## config.mk

```make
export PLATFORM = ihp-sg13g2
export DESIGN_NAME = xor_unit
export DESIGN_NICKNAME = d
export VERILOG_FILES = /design/src/rtl/xor_unit.sv
export SDC_FILE = /design/constraint.sdc
export NUM_CORES = 1
export LEC_CHECK = 0
export BUFFER_PORTS_ARGS = -buffer_cell sg13g2_buf_2
export CORE_AREA = 20 20 83 86
export CTS_CLUSTER_SIZE = 7
export DETAILED_ROUTE_END_ITERATION = 8
export DIE_AREA = 0 0 103 106
export GPL_TIMING_DRIVEN = 1
export SETUP_SLACK_MARGIN = 0.05
export SYNTH_ARGS = -nofsm -noshare
export SYNTH_HDL_FRONTEND = slang
export SYNTH_SLANG_ARGS = --single-unit
```

## constraint.sdc

```tcl
create_clock -name clk -period 2.2 [get_ports clk]
set_input_delay 0.11 -clock clk [delete_from_list [all_inputs] [get_ports clk]]
set_output_delay 0.11 -clock clk [all_outputs]
set_load 0.05 [all_outputs]
```

## src/rtl/xor_unit.sv

```systemverilog
// Bitwise XOR stage with a 2-entry output FIFO, handshaked in/out, and result parity.
// Define XOR_UNIT_POPCNT_EN to add out_popcnt, a per-entry popcount captured at push.
module xor_unit #(
  parameter int WIDTH = 1
) (
  input  logic             clk,
  input  logic             rst_n,
  input  logic             in_valid,
  output logic             in_ready,
  input  logic [WIDTH-1:0] a,
  input  logic [WIDTH-1:0] b,
  output logic             out_valid,
  input  logic             out_ready,
  output logic [WIDTH-1:0] out,
  output logic             out_parity
`ifdef XOR_UNIT_POPCNT_EN
  ,
  output logic [$clog2(WIDTH+1)-1:0] out_popcnt
`endif
);

  logic             push;
  logic             pop;
  logic             wr_idx;
  logic             init_q, init_d;
  logic [1:0]       count_q, count_d;
  logic             head_q, head_d;
  logic [WIDTH-1:0] mem_q [2];
  logic [WIDTH-1:0] mem_d [2];

  // init_q keeps in_ready low until the first edge after reset release
  assign in_ready   = init_q & ~count_q[1];
  assign out_valid  = |count_q;
  assign out        = out_valid ? mem_q[head_q] : '0;
  assign out_parity = ^out;

  always_comb begin
    push    = in_valid & in_ready;
    pop     = out_valid & out_ready;
    wr_idx  = head_q ^ count_q[0];
    init_d  = 1'b1;
    count_d = count_q + {1'b0, push} - {1'b0, pop};
    head_d  = head_q ^ pop;
    mem_d   = mem_q;
    if (push) begin
      mem_d[wr_idx] = a ^ b;
    end
  end

  always_ff @(posedge clk or negedge rst_n) begin
    if (!rst_n) begin
      init_q   <= 1'b0;
      count_q  <= 2'd0;
      head_q   <= 1'b0;
      mem_q[0] <= '0;
      mem_q[1] <= '0;
    end else begin
      init_q   <= init_d;
      count_q  <= count_d;
      head_q   <= head_d;
      mem_q[0] <= mem_d[0];
      mem_q[1] <= mem_d[1];
    end
  end

`ifdef XOR_UNIT_POPCNT_EN
  localparam int PCW = $clog2(WIDTH + 1);

  logic [PCW-1:0] pc_q [2];
  logic [PCW-1:0] pc_d [2];

  function automatic logic [PCW-1:0] popcount(input logic [WIDTH-1:0] v);
    logic [PCW-1:0] n;
    n = '0;
    for (int i = 0; i < WIDTH; i++) begin
      n = n + PCW'(v[i]);
    end
    return n;
  endfunction

  assign out_popcnt = out_valid ? pc_q[head_q] : '0;

  always_comb begin
    pc_d = pc_q;
    if (push) begin
      pc_d[wr_idx] = popcount(a ^ b);
    end
  end

  always_ff @(posedge clk or negedge rst_n) begin
    if (!rst_n) begin
      pc_q[0] <= '0;
      pc_q[1] <= '0;
    end else begin
      pc_q[0] <= pc_d[0];
      pc_q[1] <= pc_d[1];
    end
  end
`endif

endmodule

```

## ihp-sg13g2_excerpts/config.mk

```make
# Some lines of ihp-sg13g2/config.mk
# The design's config.mk overrides what is set with ?=.
export DONT_USE_CELLS += \
sg13g2_lgcp_1 \
sg13g2_sighold \
sg13g2_slgcp_1 \
sg13g2_dfrbp_2
export MIN_ROUTING_LAYER    ?= Metal2
export MAX_ROUTING_LAYER    ?= Metal5
```

## ihp-sg13g2_excerpts/tech.lef

```lef
# Some lines of ihp-sg13g2/lef/sg13g2_tech.lef
LAYER Metal1
  TYPE ROUTING ;
  DIRECTION HORIZONTAL ;
  PITCH 0.42 ;
  WIDTH 0.16 ;
END Metal1
LAYER Metal2
  TYPE ROUTING ;
  DIRECTION VERTICAL ;
  PITCH 0.48 ;
  WIDTH 0.20 ;
END Metal2
LAYER Metal3
  TYPE ROUTING ;
  DIRECTION HORIZONTAL ;
  PITCH 0.42 ;
  WIDTH 0.20 ;
END Metal3
LAYER Metal4
  TYPE ROUTING ;
  DIRECTION VERTICAL ;
  PITCH 0.48 ;
  WIDTH 0.20 ;
END Metal4
LAYER Metal5
  TYPE ROUTING ;
  DIRECTION HORIZONTAL ;
  PITCH 0.42 ;
  WIDTH 0.20 ;
END Metal5
# Some lines of ihp-sg13g2/lef/sg13g2_stdcell.lef
SITE CoreSite
  CLASS CORE ;
  SIZE 0.48 BY 3.78 ;
END CoreSite
```

## ihp-sg13g2_excerpts/setRC.tcl

```tcl
# Some lines of ihp-sg13g2/setRC.tcl
# Resistance in kohm and capacitance in pF, per um of wire. Final timing uses extracted values instead.
set_layer_rc -layer Metal2 -resistance 2.53519E-03 -capacitance 1.69121E-04
set_layer_rc -layer Metal3 -resistance 1.54329E-03 -capacitance 1.82832E-04
set_layer_rc -layer Metal4 -resistance 6.31424E-04 -capacitance 1.66454E-04
set_layer_rc -layer Metal5 -resistance 6.84051E-04 -capacitance 8.57431E-05
set_wire_rc -signal -resistance 2.07259E-03 -capacitance 1.73072E-04
set_wire_rc -clock -resistance 2.48603E-03 -capacitance 1.44812E-04
```

## ihp-sg13g2_excerpts/cells.lib

```liberty
/* Excerpt of the cell library that the flow read, with its values unchanged. Cells: for some kinds
   of gate, the type with the most total area after synthesis (run 1). It also covers part of the
   worst setup path after synthesis (run 1). Delay tables are given for some arcs of that path, cut
   to the rows and columns near its slews and loads. Further tables are examples, with their first
   few index points only. Everything else is left out. */
/* ihp-sg13g2/lib/sg13g2_stdcell_typ_1p20V_25C.lib */
library (sg13g2_stdcell_typ_1p20V_25C) {
  delay_model : table_lookup;
  capacitive_load_unit (1,pf);
  leakage_power_unit : "1pW";
  time_unit : "1ns";
  voltage_unit : "1V";
  input_threshold_pct_fall : 50;
  input_threshold_pct_rise : 50;
  nom_temperature : 25;
  nom_voltage : 1.2;
  output_threshold_pct_fall : 50;
  output_threshold_pct_rise : 50;
  slew_lower_threshold_pct_fall : 20;
  slew_lower_threshold_pct_rise : 20;
  slew_upper_threshold_pct_fall : 80;
  slew_upper_threshold_pct_rise : 80;
  operating_conditions (sg13g2_stdcell_typ_1p20V_25C) {
    process : 1;
    temperature : 25;
    voltage : 1.2;
  }
  lu_table_template (TIMING_DELAY_7x7ds1) {
    variable_1 : input_net_transition;
    variable_2 : total_output_net_capacitance;
  }
  power_lut_template (passive_POWER_7x1ds1) {
    variable_1 : input_transition_time;
  }
  cell (sg13g2_a21oi_1) {
    area : 9.072;
    pin (Y) {
      direction : "output";
      function : "!((A1*A2)+B1)";
      timing () {
        related_pin : "A2";
        timing_sense : negative_unate;
        timing_type : combinational;
        cell_rise (TIMING_DELAY_7x7ds1) {
          index_1 ("0.0186, 0.0966, 0.174");
          index_2 ("0.039, 0.0648, 0.108");
          values ( \
            "0.276798, 0.42621, 0.675843", \
            "0.310125, 0.459486, 0.709508", \
            "0.338835, 0.488364, 0.738427" \
          );
        }
      }
    }
    pin (A1) {
      direction : "input";
      capacitance : 0.00301392;
    }
    pin (A2) {
      direction : "input";
      capacitance : 0.00304949;
    }
    pin (B1) {
      direction : "input";
      capacitance : 0.00287829;
    }
  }
  cell (sg13g2_buf_1) {
    area : 7.2576;
    pin (X) {
      direction : "output";
      function : "A";
      timing () {
        related_pin : "A";
        timing_sense : positive_unate;
        timing_type : combinational;
        cell_rise (TIMING_DELAY_7x7ds1) {
          index_1 ("0.3294, 0.6408");
          index_2 ("0.0234, 0.039, 0.0648");
          values ( \
            "0.202704, 0.246186, 0.317797", \
            "0.249008, 0.292117, 0.363637" \
          );
        }
      }
    }
    pin (A) {
      direction : "input";
      capacitance : 0.00226339;
    }
  }
  cell (sg13g2_dfrbpq_1) {
    area : 48.9888;
    cell_leakage_power : 510.516;
    pin (Q) {
      direction : "output";
      function : "IQ";
      timing () {
        related_pin : "CLK";
        timing_sense : non_unate;
        timing_type : rising_edge;
        cell_fall (TIMING_DELAY_7x7ds1) {
          index_1 ("0.0186, 0.0966");
          index_2 ("0.001, 0.0234");
          values ( \
            "0.154285, 0.209118", \
            "0.191894, 0.246853" \
          );
        }
      }
    }
    pin (CLK) {
      direction : "input";
      capacitance : 0.00276968;
      internal_power () {
        rise_power (passive_POWER_7x1ds1) {
          index_1 ("0.0186, 0.0966");
          values ( \
            "0.0110468, 0.0106605" \
          );
        }
      }
    }
    pin (D) {
      direction : "input";
      capacitance : 0.00141962;
    }
    pin (RESET_B) {
      direction : "input";
      capacitance : 0.00508666;
    }
    ff (IQ,IQN) {
      clear : "RESET_B'";
      clocked_on : "CLK";
      next_state : "D";
    }
  }
  cell (sg13g2_mux2_1) {
    area : 18.144;
    cell_leakage_power : 246.339;
    pin (X) {
      direction : "output";
      function : "(!S*A0)+(S*A1)";
    }
    pin (A0) {
      direction : "input";
      capacitance : 0.00278055;
    }
    pin (A1) {
      direction : "input";
      capacitance : 0.00288461;
    }
    pin (S) {
      direction : "input";
      capacitance : 0.00505031;
    }
  }
  cell (sg13g2_nand2b_1) {
    area : 9.072;
    cell_leakage_power : 128.618;
    pin (Y) {
      direction : "output";
      function : "!(!A_N*B)";
      timing () {
        related_pin : "A_N";
        timing_sense : positive_unate;
        timing_type : combinational;
        cell_fall (TIMING_DELAY_7x7ds1) {
          index_1 ("0.0186, 0.0966, 0.174");
          index_2 ("0.001, 0.0234, 0.039");
          values ( \
            "0.0626503, 0.158686, 0.222765", \
            "0.0948581, 0.191487, 0.25572", \
            "0.11484, 0.211766, 0.276001" \
          );
        }
      }
    }
    pin (A_N) {
      direction : "input";
      capacitance : 0.00224218;
    }
    pin (B) {
      direction : "input";
      capacitance : 0.00302537;
    }
  }
  cell (sg13g2_o21ai_1) {
    area : 9.072;
    cell_leakage_power : 126.64;
    pin (Y) {
      direction : "output";
      function : "!((A1+A2)*B1)";
    }
    pin (A1) {
      direction : "input";
      capacitance : 0.00337155;
    }
    pin (A2) {
      direction : "input";
      capacitance : 0.0033406;
    }
    pin (B1) {
      direction : "input";
      capacitance : 0.00320963;
    }
  }
  cell (sg13g2_xnor2_1) {
    area : 14.5152;
    cell_leakage_power : 194.767;
    pin (Y) {
      direction : "output";
      function : "!(A^B)";
    }
    pin (A) {
      direction : "input";
      capacitance : 0.00562179;
    }
    pin (B) {
      direction : "input";
      capacitance : 0.00508831;
    }
  }
}
```

Use of the excerpt's cells after synthesis (run 1).
Cells by type: dfrbpq_1 (count 6, total area 293.9 um^2); mux2_1 (count 2, total area 36.3 um^2); xnor2_1 (count 2, total area 29.0 um^2); nand2b_1 (count 3, total area 27.2 um^2); o21ai_1 (count 3, total area 27.2 um^2); a21oi_1 (count 1, total area 9.1 um^2); buf_1 (count 1, total area 7.3 um^2); types not in the excerpt (7) (count 12, total area 105.2 um^2); all cells (count 30, total area 535.2 um^2).

Cell delays on the worst setup path before layout (run 1). No wires, ideal clock.

Path type: flip-flop to output port. Launch clock arrival: 0.0000 ns.

Arcs: dfrbpq_1 (arc CLK to Q, transitions rise to fall, input transition 0.0000 ns, fanout 4, load capacitance 0.0158 pF, arc delay 0.1815 ns, arrival at the output 0.1815 ns); nand2b_1 (arc A_N to Y, transitions fall to fall, input transition 0.0569 ns, fanout 1, load capacitance 0.0030 pF, arc delay 0.0871 ns, arrival at the output 0.2686 ns); a21oi_1 (arc A2 to Y, transitions fall to rise, input transition 0.0344 ns, fanout 2, load capacitance 0.0523 pF, arc delay 0.3605 ns, arrival at the output 0.6291 ns); buf_1 (arc A to X, transitions rise to rise, input transition 0.4513 ns, fanout 1, load capacitance 0.0500 pF, arc delay 0.2947 ns, arrival at the output 0.9238 ns).

Arrival time: 0.9238 ns. Required time: 2.0900 ns. Path slack: 1.1662 ns.

==> flow_summary.json, run 1 <==
{
  "cpPeakStageDelay_ns": 0.23,
  "reg2reg_slack_ns": 1.40,
  "dr.pass1.iters": 2,
  "cts_resized": 0,
  "wl_microns": 925,
  "syn_area_per_cell_sq_um": 17.84,
  "path_class": "flip-flop to output port",
  "die_height_microns": 106,
  "vias": 211,
  "cp-end-kind": "output port",
  "synthDominantCellAreaShare_pct": 54.92,
  "grt_max_degree": 7,
  "crit_slowest_cell": "dfrbpq_1",
  "path_buf_inv": 1,
  "synthDistinctLibCells": 14,
  "fin_worst_skew_ns": 0.001117,
  "fmax_ghz": 1.176,
  "drt_iter0_drc": 16,
  "p_comb_share_pct": 33.1,
  "placedCellCount": 38,
  "final_common_cell": "buf_2",
  "drv_slew": 0,
  "crit_family": "flip-flops",
  "worst_pin_slew_ns": 0.1756,
  "syn_nets": 36,
  "start_kind": "flip-flop",
  "fillers": 281,
  "numCtsBuffers": 3,
  "placed_area_sq_um": 609.6,
  "clk_latency_ns": 0.14,
  "path_max_fanout": 5,
  "drc_errors": 0,
  "grt_pass1_vias": 231,
  "yosys-top-cells-area": "dfrbpq_1, mux2_1, xnor2_1, xor2_1, nand2b_1",
  "finalHoldViolations": 0,
  "core_area_sq_um": 3774,
  "worstHoldPathType": "input port to async pin",
  "switching_share_pct": 30.70,
  "ys_seq_elements": 6,
  "fp-row-count": 16,
  "routedWlPerCell_microns": 22.56,
  "hpwl_microns": 752.9,
  "grtUsageTotal_pct": 1.435,
  "cap_violations": 0,
  "post-cts-setup-buffers": 0,
  "cts_tree": "done",
  "p_leak_nw": 197.3,
  "die-area_sq_um": 10920,
  "power_per_cell_area_nw_per_um2": 635.0,
  "final_area_sq_um": 636.9,
  "syn_inst": 30,
  "cts_num_sinks": 6,
  "fp.dieW_microns": 103,
  "synth_area_leader_cell": "dfrbpq_1",
  "required_ns": 2.09,
  "cts-root-buf": "buf_2",
  "cts_hold_buf": 0,
  "final_cell_mix": "buf_2, dfrbpq_1, nand2b_1, o21ai_1, nor2_1",
  "port_buffers": 9,
  "viasPerCell": 5.146,
  "run_status": "completed",
  "clkTransAtPathRegs_ns": 0.04,
  "p_sw_w": 0.0001242,
  "clock_tree.buffer_depth": 2,
  "rsz0062_at_grt": "no",
  "finalSetupTns_ns": 0,
  "finalWeightedCongestion": 0.5019,
  "antenna_cells": 0,
  "cp.arrival_ns": 0.74,
  "slew-limit-headroom_pct": 93.00,
  "setup_violations": 0,
  "period_needed_ns": 0.8502,
  "p_int_w": 0.0002801,
  "fanout_violations": 0,
  "yosysWarnings": 1,
  "layout-drive-gt1-share_pct": 29.27,
  "ant_nets": 0,
  "layoutNonFillerInstCount": 41,
  "cp_cell_sequence": "nor2_1 -> a21oi_1 -> buf_2",
  "netlist_area_sq_um": 535.2,
  "grt-ovfl-total": 0,
  "area_delta_synth_final_pct": 18.98,
  "antenna_found_initial": 0,
  "ys_seq_area_share_pct": 54.92,
  "ir_drop_v": 0.0009497,
  "layout.nets": 49,
  "p_seq_share_pct": 54.8,
  "io_pins": 10,
  "tapCellCount": 0,
  "finalCritPeriodShare_pct": 38.65,
  "clkPwrFrac_pct": 12.2,
  "htree_levels": 1,
  "grt_pass1_wl_microns": 1440,
  "start_util_pct": 14.18
}
[final timing paths]
check,from,end,cells past startpoint
min in group clk,out_ready,head_q,4
hold / removal,rst_n,mem_q[1],1
max in group asynchronous,rst_n,count_q[1],1
hold reg to reg,head_q,head_q,1
setup / recovery,count_q[0],out_parity,3
setup reg to reg,count_q[1],mem_q[0],3
[sequential cells by signal, indices dropped and copies added (netlist names)]
signal and cells:
mem_q 2, head_q 1, count_q 2, init_q 1
[routing by layer]
layer,global-route usage [%],routed length [microns],vias to the layer above
Metal1,-,-,120
Metal2,3.034,439,91
Metal3,2.732,486,0
Metal4,0,0,0
Metal5,0,0,-
[synthesized netlist by cell type (all sizes together)]
cell / number
dfrbpq: 6
nand2b: 3
nor2: 3
o21ai: 3
inv: 2
mux2: 2
nand2: 2
xnor2: 2
xor2: 2
a21oi: 1
buf: 1
nand3b: 1
nor2b: 1
tiehi: 1
[cell families after synthesis]
family / share of synthesized area [%]
AND/OR/NAND/NOR: 15.93
flip-flops: 54.92
AO/OA/AOI/OAI: 6.780
XOR/XNOR: 10.85
buffers and inverters: 3.390
multiplexers: 6.780
other: 1.356
[through the flow]
step / util (%) / power, W / hold slack [ns] / worst slack [ns]
4_1_cts: 16.88 / 0.0004089 / 0.2006 / 1.329
3_5_place_dp: 16.15 / 0.0003588 / 0.3043 / 1.407
2_1_floorplan: - / 0.0003239 / 0.2070 / 1.166
3_3_place_gp: 16.15 / 0.0003574 / 0.3009 / 1.444
6_report: 16.88 / 0.0004044 / 0.1995 / 1.350
5_1_grt: 16.88 / 0.0004287 / 0.1994 / 1.249
[cell type report]
class                           instances  area, sq um  area share (%)
Sequential cell                         6        293.9           46.15
Multi-Input combinational cell         20        215.9           33.90
Timing Repair Buffer                    9        81.65           12.82
Clock buffer                            3        27.22           4.274
Inverter                                2        10.89           1.709
Tie cell                                1        7.258           1.140
[power groups by stage]
| stage | logic (W) | clock network [W] | registers, W |
|---|---|---|---|
| floorplan | 0.000107 | 0 | 0.000217 |
| global placement | 0.000135 | 0 | 0.000222 |
| detailed placement | 0.000135 | 0 | 0.000223 |
| CTS | 0.000136 | 0.0000512 | 0.000222 |
| global route | 0.000147 | 0.0000572 | 0.000224 |
| finish | 0.000134 | 0.0000491 | 0.000222 |
(Power assumes the default switching activity.)
==> inputs of run 2 (changes only) <==
==> constraint.sdc (replaced) <==
create_clock -name clk -period 0.8 [get_ports clk]
set_input_delay 0.04 -clock clk [delete_from_list [all_inputs] [get_ports clk]]
set_output_delay 0.04 -clock clk [all_outputs]
set_load 0.05 [all_outputs]
==> flow_summary.json, run 2 (synthesis results as in run 1) <==
{
  "run_status": "completed",
  "grt_pass1_wl_microns": 1483,
  "cp_cell_sequence": "nand3b_1 -> nand2b_1 -> mux2_1",
  "fp.dieW_microns": 103,
  "cts_num_sinks": 6,
  "finalSetupTns_ns": 0,
  "final_common_cell": "buf_2",
  "fanout_violations": 0,
  "drv_slew": 0,
  "io_pins": 10,
  "setup_violations": 0,
  "worstHoldPathType": "input port to async pin",
  "placed_area_sq_um": 622.3,
  "seqCellArea_sq_um": 299.4,
  "crit_slowest_cell": "dfrbpq_2",
  "tapCellCount": 0,
  "path_class": "flip-flop to flip-flop",
  "cp.arrival_ns": 0.77,
  "slew-limit-headroom_pct": 94.22,
  "worst_pin_slew_ns": 0.1450,
  "antenna_found_initial": 0,
  "area_delta_synth_final_pct": 30.51,
  "fin_worst_skew_ns": 0.0009507,
  "die-area_sq_um": 10920,
  "crit_family": "simple AND/OR/NAND/NOR gates",
  "cap_violations": 0,
  "fmax_ghz": 1.338,
  "antenna_cells": 0,
  "placedCellCount": 39,
  "grt-ovfl-total": 0,
  "top_regs": "count_q: 2 flops, mem_q: 2 flops",
  "reg2reg_slack_ns": 0.05,
  "grt_pass1_vias": 239,
  "fillers": 274,
  "layout.nets": 51,
  "multi_input_area_sq_um": 228.6,
  "grt_max_degree": 7,
  "htree_levels": 1,
  "cts_tree": "done",
  "drc_errors": 0,
  "cpPeakStageDelay_ns": 0.20,
  "die_height_microns": 106,
  "clkTransAtPathRegs_ns": 0.04,
  "period_needed_ns": 0.7474,
  "r2r-end": "mem_q[1]",
  "final_cell_mix": "buf_2, nand2b_1, o21ai_1, dfrbpq_2, dfrbpq_1",
  "finalCritPeriodShare_pct": 93.43,
  "finalHoldViolations": 0,
  "core_area_sq_um": 3774,
  "final_area_sq_um": 698.5,
  "start_util_pct": 14.18,
  "routedWlPerCell_microns": 23.98,
  "cts-root-buf": "buf_2",
  "cp-end-kind": "flip-flop",
  "layout-drive-gt1-share_pct": 41.86,
  "wl_microns": 1031,
  "path_buf_inv": 0,
  "ant_nets": 0,
  "r2r-start": "count_q[1]",
  "viasPerCell": 5.116,
  "worstRegToRegCells": 3,
  "ir_drop_v": 0.01141,
  "clk_latency_ns": 0.14,
  "drt_iter0_drc": 21,
  "p_leak_nw": 194.8,
  "finalWeightedCongestion": 0.5037,
  "fp-row-count": 16,
  "dr.pass1.iters": 4,
  "numCtsBuffers": 3,
  "required_ns": 0.82,
  "clock_tree.buffer_depth": 2,
  "path_max_fanout": 4,
  "rsz0062_at_grt": "yes",
  "power_per_cell_area_nw_per_um2": 1765,
  "hpwl_microns": 823.4,
  "grtUsageTotal_pct": 1.445,
  "layoutNonFillerInstCount": 43,
  "vias": 220,
  "start_kind": "flip-flop",
  "port_buffers": 9
}
## run 2: changes by cell type in the layout (fill, tap and decap cells not counted), sizes merged
cell,change
buf,+2
## run 2: how the worst max path moves through the flow
stage,start,end,depth (start not counted)
2_1_floorplan,head_q,out_parity,3
3_3_place_gp,count_q[1],mem_q[0],3
3_5_place_dp,count_q[1],mem_q[0],3
4_1_cts,head_q,out_parity,3
5_1_grt,count_q[1],mem_q[1],3
6_report,count_q[1],mem_q[1],3
## run 2: timing repair
| action | CTS | global route |
|---|---|---|
| setup buffers | 0 | 1 |
| resized for setup | 2 | 7 |
| pin swaps | 1 | 1 |
| hold buffers | 0 | 0 |
| setup endpoints to repair | 4 | 4 |
## run 2: metrics by stage
| stage | hold slack, ns | total power, W | setup slack [ns] | utilization (%) |
|---|---|---|---|---|
| floorplan | 0.1370 | 0.0009059 | 0.05049 | - |
| global placement | 0.2763 | 0.0009984 | 0.1040 | 16.49 |
| finish | 0.1256 | 0.001233 | 0.05258 | 18.51 |
| global route | 0.1283 | 0.001292 | 0.02524 | 18.51 |
| detailed placement | 0.2740 | 0.001002 | 0.04437 | 16.49 |
| CTS | 0.1285 | 0.001145 | 0.04133 | 17.36 |
## run 2: layout make-up
class                      instances  area share [%]
sequential                         6           42.86
inverter                           2           1.558
tie                                1           1.039
clock buffer                       3           3.896
timing repair buffer              11           17.92
multi-input combinational         20           32.73
## run 2: metal layers
layer   GRT usage (%)  routed length, microns  vias up
Metal1              -                       -      126
Metal2          3.172                     599       94
Metal5              0                       0        -
Metal4              0                       0        0
Metal3          2.666                     431        0
## run 2: report_power, final
part	switching [W]	total (W)	internal, W
Combinational	0.000257	0.000477	0.000220
Clock	0.0000589	0.000132	0.0000734
Sequential	0.0000631	0.000624	0.000561
==> inputs of run 3 (changes only) <==
--- a/config.mk
+++ b/config.mk
@@ -7,6 +7,7 @@
 export LEC_CHECK = 0
 export BUFFER_PORTS_ARGS = -buffer_cell sg13g2_buf_2
 export CORE_AREA = 20 20 83 86
+export CTS_BUF_LIST = sg13g2_buf_2
 export CTS_CLUSTER_SIZE = 7
 export DETAILED_ROUTE_END_ITERATION = 8
 export DIE_AREA = 0 0 103 106
==> constraint.sdc (replaced) <==
create_clock -name clk -period 0.9 [get_ports clk]
set_input_delay 0.045 -clock clk [delete_from_list [all_inputs] [get_ports clk]]
set_output_delay 0.045 -clock clk [all_outputs]
set_load 0.05 [all_outputs]
==> flow_summary.json, run 3 (synthesis results as in run 1) <==
{
  "hold_slack_ns": 0.1300,
  "worstHoldPathType": "input port to async pin",
  "r2r-end": "mem_q[1]",
  "grt_pass1_wl_microns": 1562,
  "fin_worst_skew_ns": 0.0006594,
  "dr_wl_metal4_microns": 15,
  "hpwl_microns": 849.1,
  "r2r-start": "count_q[1]",
  "path_buf_inv": 0,
  "htree_levels": 1,
  "route.metal3.wl_microns": 443,
  "drv_slew": 0,
  "crit_slowest_cell": "dfrbpq_1",
  "clk_latency_ns": 0.14,
  "port_buffers": 9,
  "start_kind": "flip-flop",
  "grt_max_degree": 7,
  "grt_pass1_vias": 248,
  "numCtsBuffers": 3,
  "layoutNonFillerInstCount": 43,
  "fp-row-count": 16,
  "tapCellCount": 0,
  "required_ns": 0.93,
  "p_leak_nw": 195.7,
  "clkTransAtPathRegs_ns": 0.04,
  "finalSetupTns_ns": 0,
  "final_cell_mix": "buf_2, dfrbpq_1, nand2b_1, o21ai_1",
  "cts_hold_buf": 0,
  "antenna_found_initial": 0,
  "period_needed_ns": 0.7750,
  "start_util_pct": 14.18,
  "power_per_cell_area_nw_per_um2": 1539,
  "ir_drop_v": 0.003783,
  "cp-end-kind": "flip-flop",
  "path_class": "flip-flop to flip-flop",
  "dr.pass1.iters": 4,
  "cp_cell_sequence": "nand3b_1 -> nand2b_1 -> mux2_1",
  "place_ws_ns": 0.1027,
  "critPathCapture": "mem_q[1]",
  "drc_errors": 0,
  "final_common_cell": "buf_2",
  "cts_tree": "done",
  "top_regs": "count_q: 2 flops, mem_q: 2 flops",
  "antenna_cells": 0,
  "cap_violations": 0,
  "viasPerCell": 5.442,
  "wl_metal2_microns": 587,
  "run_status": "completed",
  "cts-root-buf": "buf_2",
  "finalWeightedCongestion": 0.5046,
  "die_height_microns": 106,
  "cpPeakStageDelay_ns": 0.21,
  "area_delta_synth_final_pct": 23.39,
  "fmax_ghz": 1.290,
  "layout-drive-gt1-share_pct": 32.56,
  "placedCellCount": 38,
  "fp.dieW_microns": 103,
  "cp.arrival_ns": 0.80,
  "finalHoldViolations": 0,
  "clock_tree.buffer_depth": 2,
  "ant_nets": 0,
  "io_pins": 10,
  "crit_family": "simple AND/OR/NAND/NOR gates",
  "finalCritPeriodShare_pct": 86.11,
  "reg2reg_slack_ns": 0.13,
  "die-area_sq_um": 10920,
  "drt_iter0_drc": 10,
  "wl_microns": 1046,
  "grt-ovfl-total": 0,
  "worst_pin_slew_ns": 0.1415,
  "path_max_fanout": 5,
  "rsz0062_at_grt": "no",
  "finish.utilization_pct": 17.50,
  "slew-limit-headroom_pct": 94.36,
  "core_area_sq_um": 3774,
  "fanout_violations": 0,
  "grtUsageTotal_pct": 1.464,
  "setup_ws_ns": 0.1250,
  "layout.nets": 51,
  "worstRegToRegCells": 3,
  "critPathLaunch": "count_q[1]",
  "routedWlPerCell_microns": 24.33,
  "path_depth": 3,
  "setup_violations": 0,
  "vias": 234,
  "cts_num_sinks": 6
}
run 3: changes by cell type in the layout (fill, tap and decap cells not counted):
cell / delta
buf_8: -2
nor2_1: +1
dfrbpq_2: -3
buf_2: +2
dfrbpq_1: +3
nor2_2: -1
run 3: worst register-to-register path: stages, from the launching register on:
cell and delay (ns):
dfrbpq_1 0.21, nand3b_1 0.18, nand2b_1 0.13, mux2_1 0.14
run 3: layout make-up:
cell class / count / area, sq um
Clock buffer: 3 / 27.22
Fill cell: 279 / 3114
Tie cell: 1 / 7.258
Sequential cell: 6 / 293.9
Multi-Input combinational cell: 20 / 225.0
Inverter: 2 / 10.89
Timing Repair Buffer: 11 / 96.16
run 3: how the worst min path moves through the flow:
stage                      from          to  slack, ns  cells past startpoint
final                     rst_n      init_q       0.13                      1
after global routing      rst_n      head_q       0.13                      1
after CTS                 rst_n    mem_q[1]       0.13                      1
after detailed placement  rst_n    mem_q[1]       0.28                      1
after global placement    rst_n      init_q       0.28                      1
after floorplan           rst_n  count_q[0]       0.14                      0
run 3: what timing repair did:
item                       CTS  global route
setup endpoints to repair    0             4
setup buffers                0             2
resized for setup            0             1
run 3: metal layers:
| metal | track usage [%] | share of wire [%] | vias to the layer above |
|---|---|---|---|
| Metal1 | - | - | 125 |
| Metal2 | 3.310 | 56 | 103 |
| Metal3 | 2.633 | 42 | 6 |
| Metal4 | 0 | 1.4 | 0 |
| Metal5 | 0 | 0 | - |
run 3: metrics by stage:
stage	total power, W	area [sq um]
after floorplan	0.0008008	540.7
after global placement	0.0008846	615.1
after detailed placement	0.0008932	615.1
after CTS	0.001018	642.3
after global routing	0.001074	660.4
final	0.001017	660.4
run 3: power by group:
group          switching (W)  internal, W
combinational       0.000209     0.000138
clock              0.0000593    0.0000654
sequential         0.0000562     0.000489
total               0.000324     0.000692
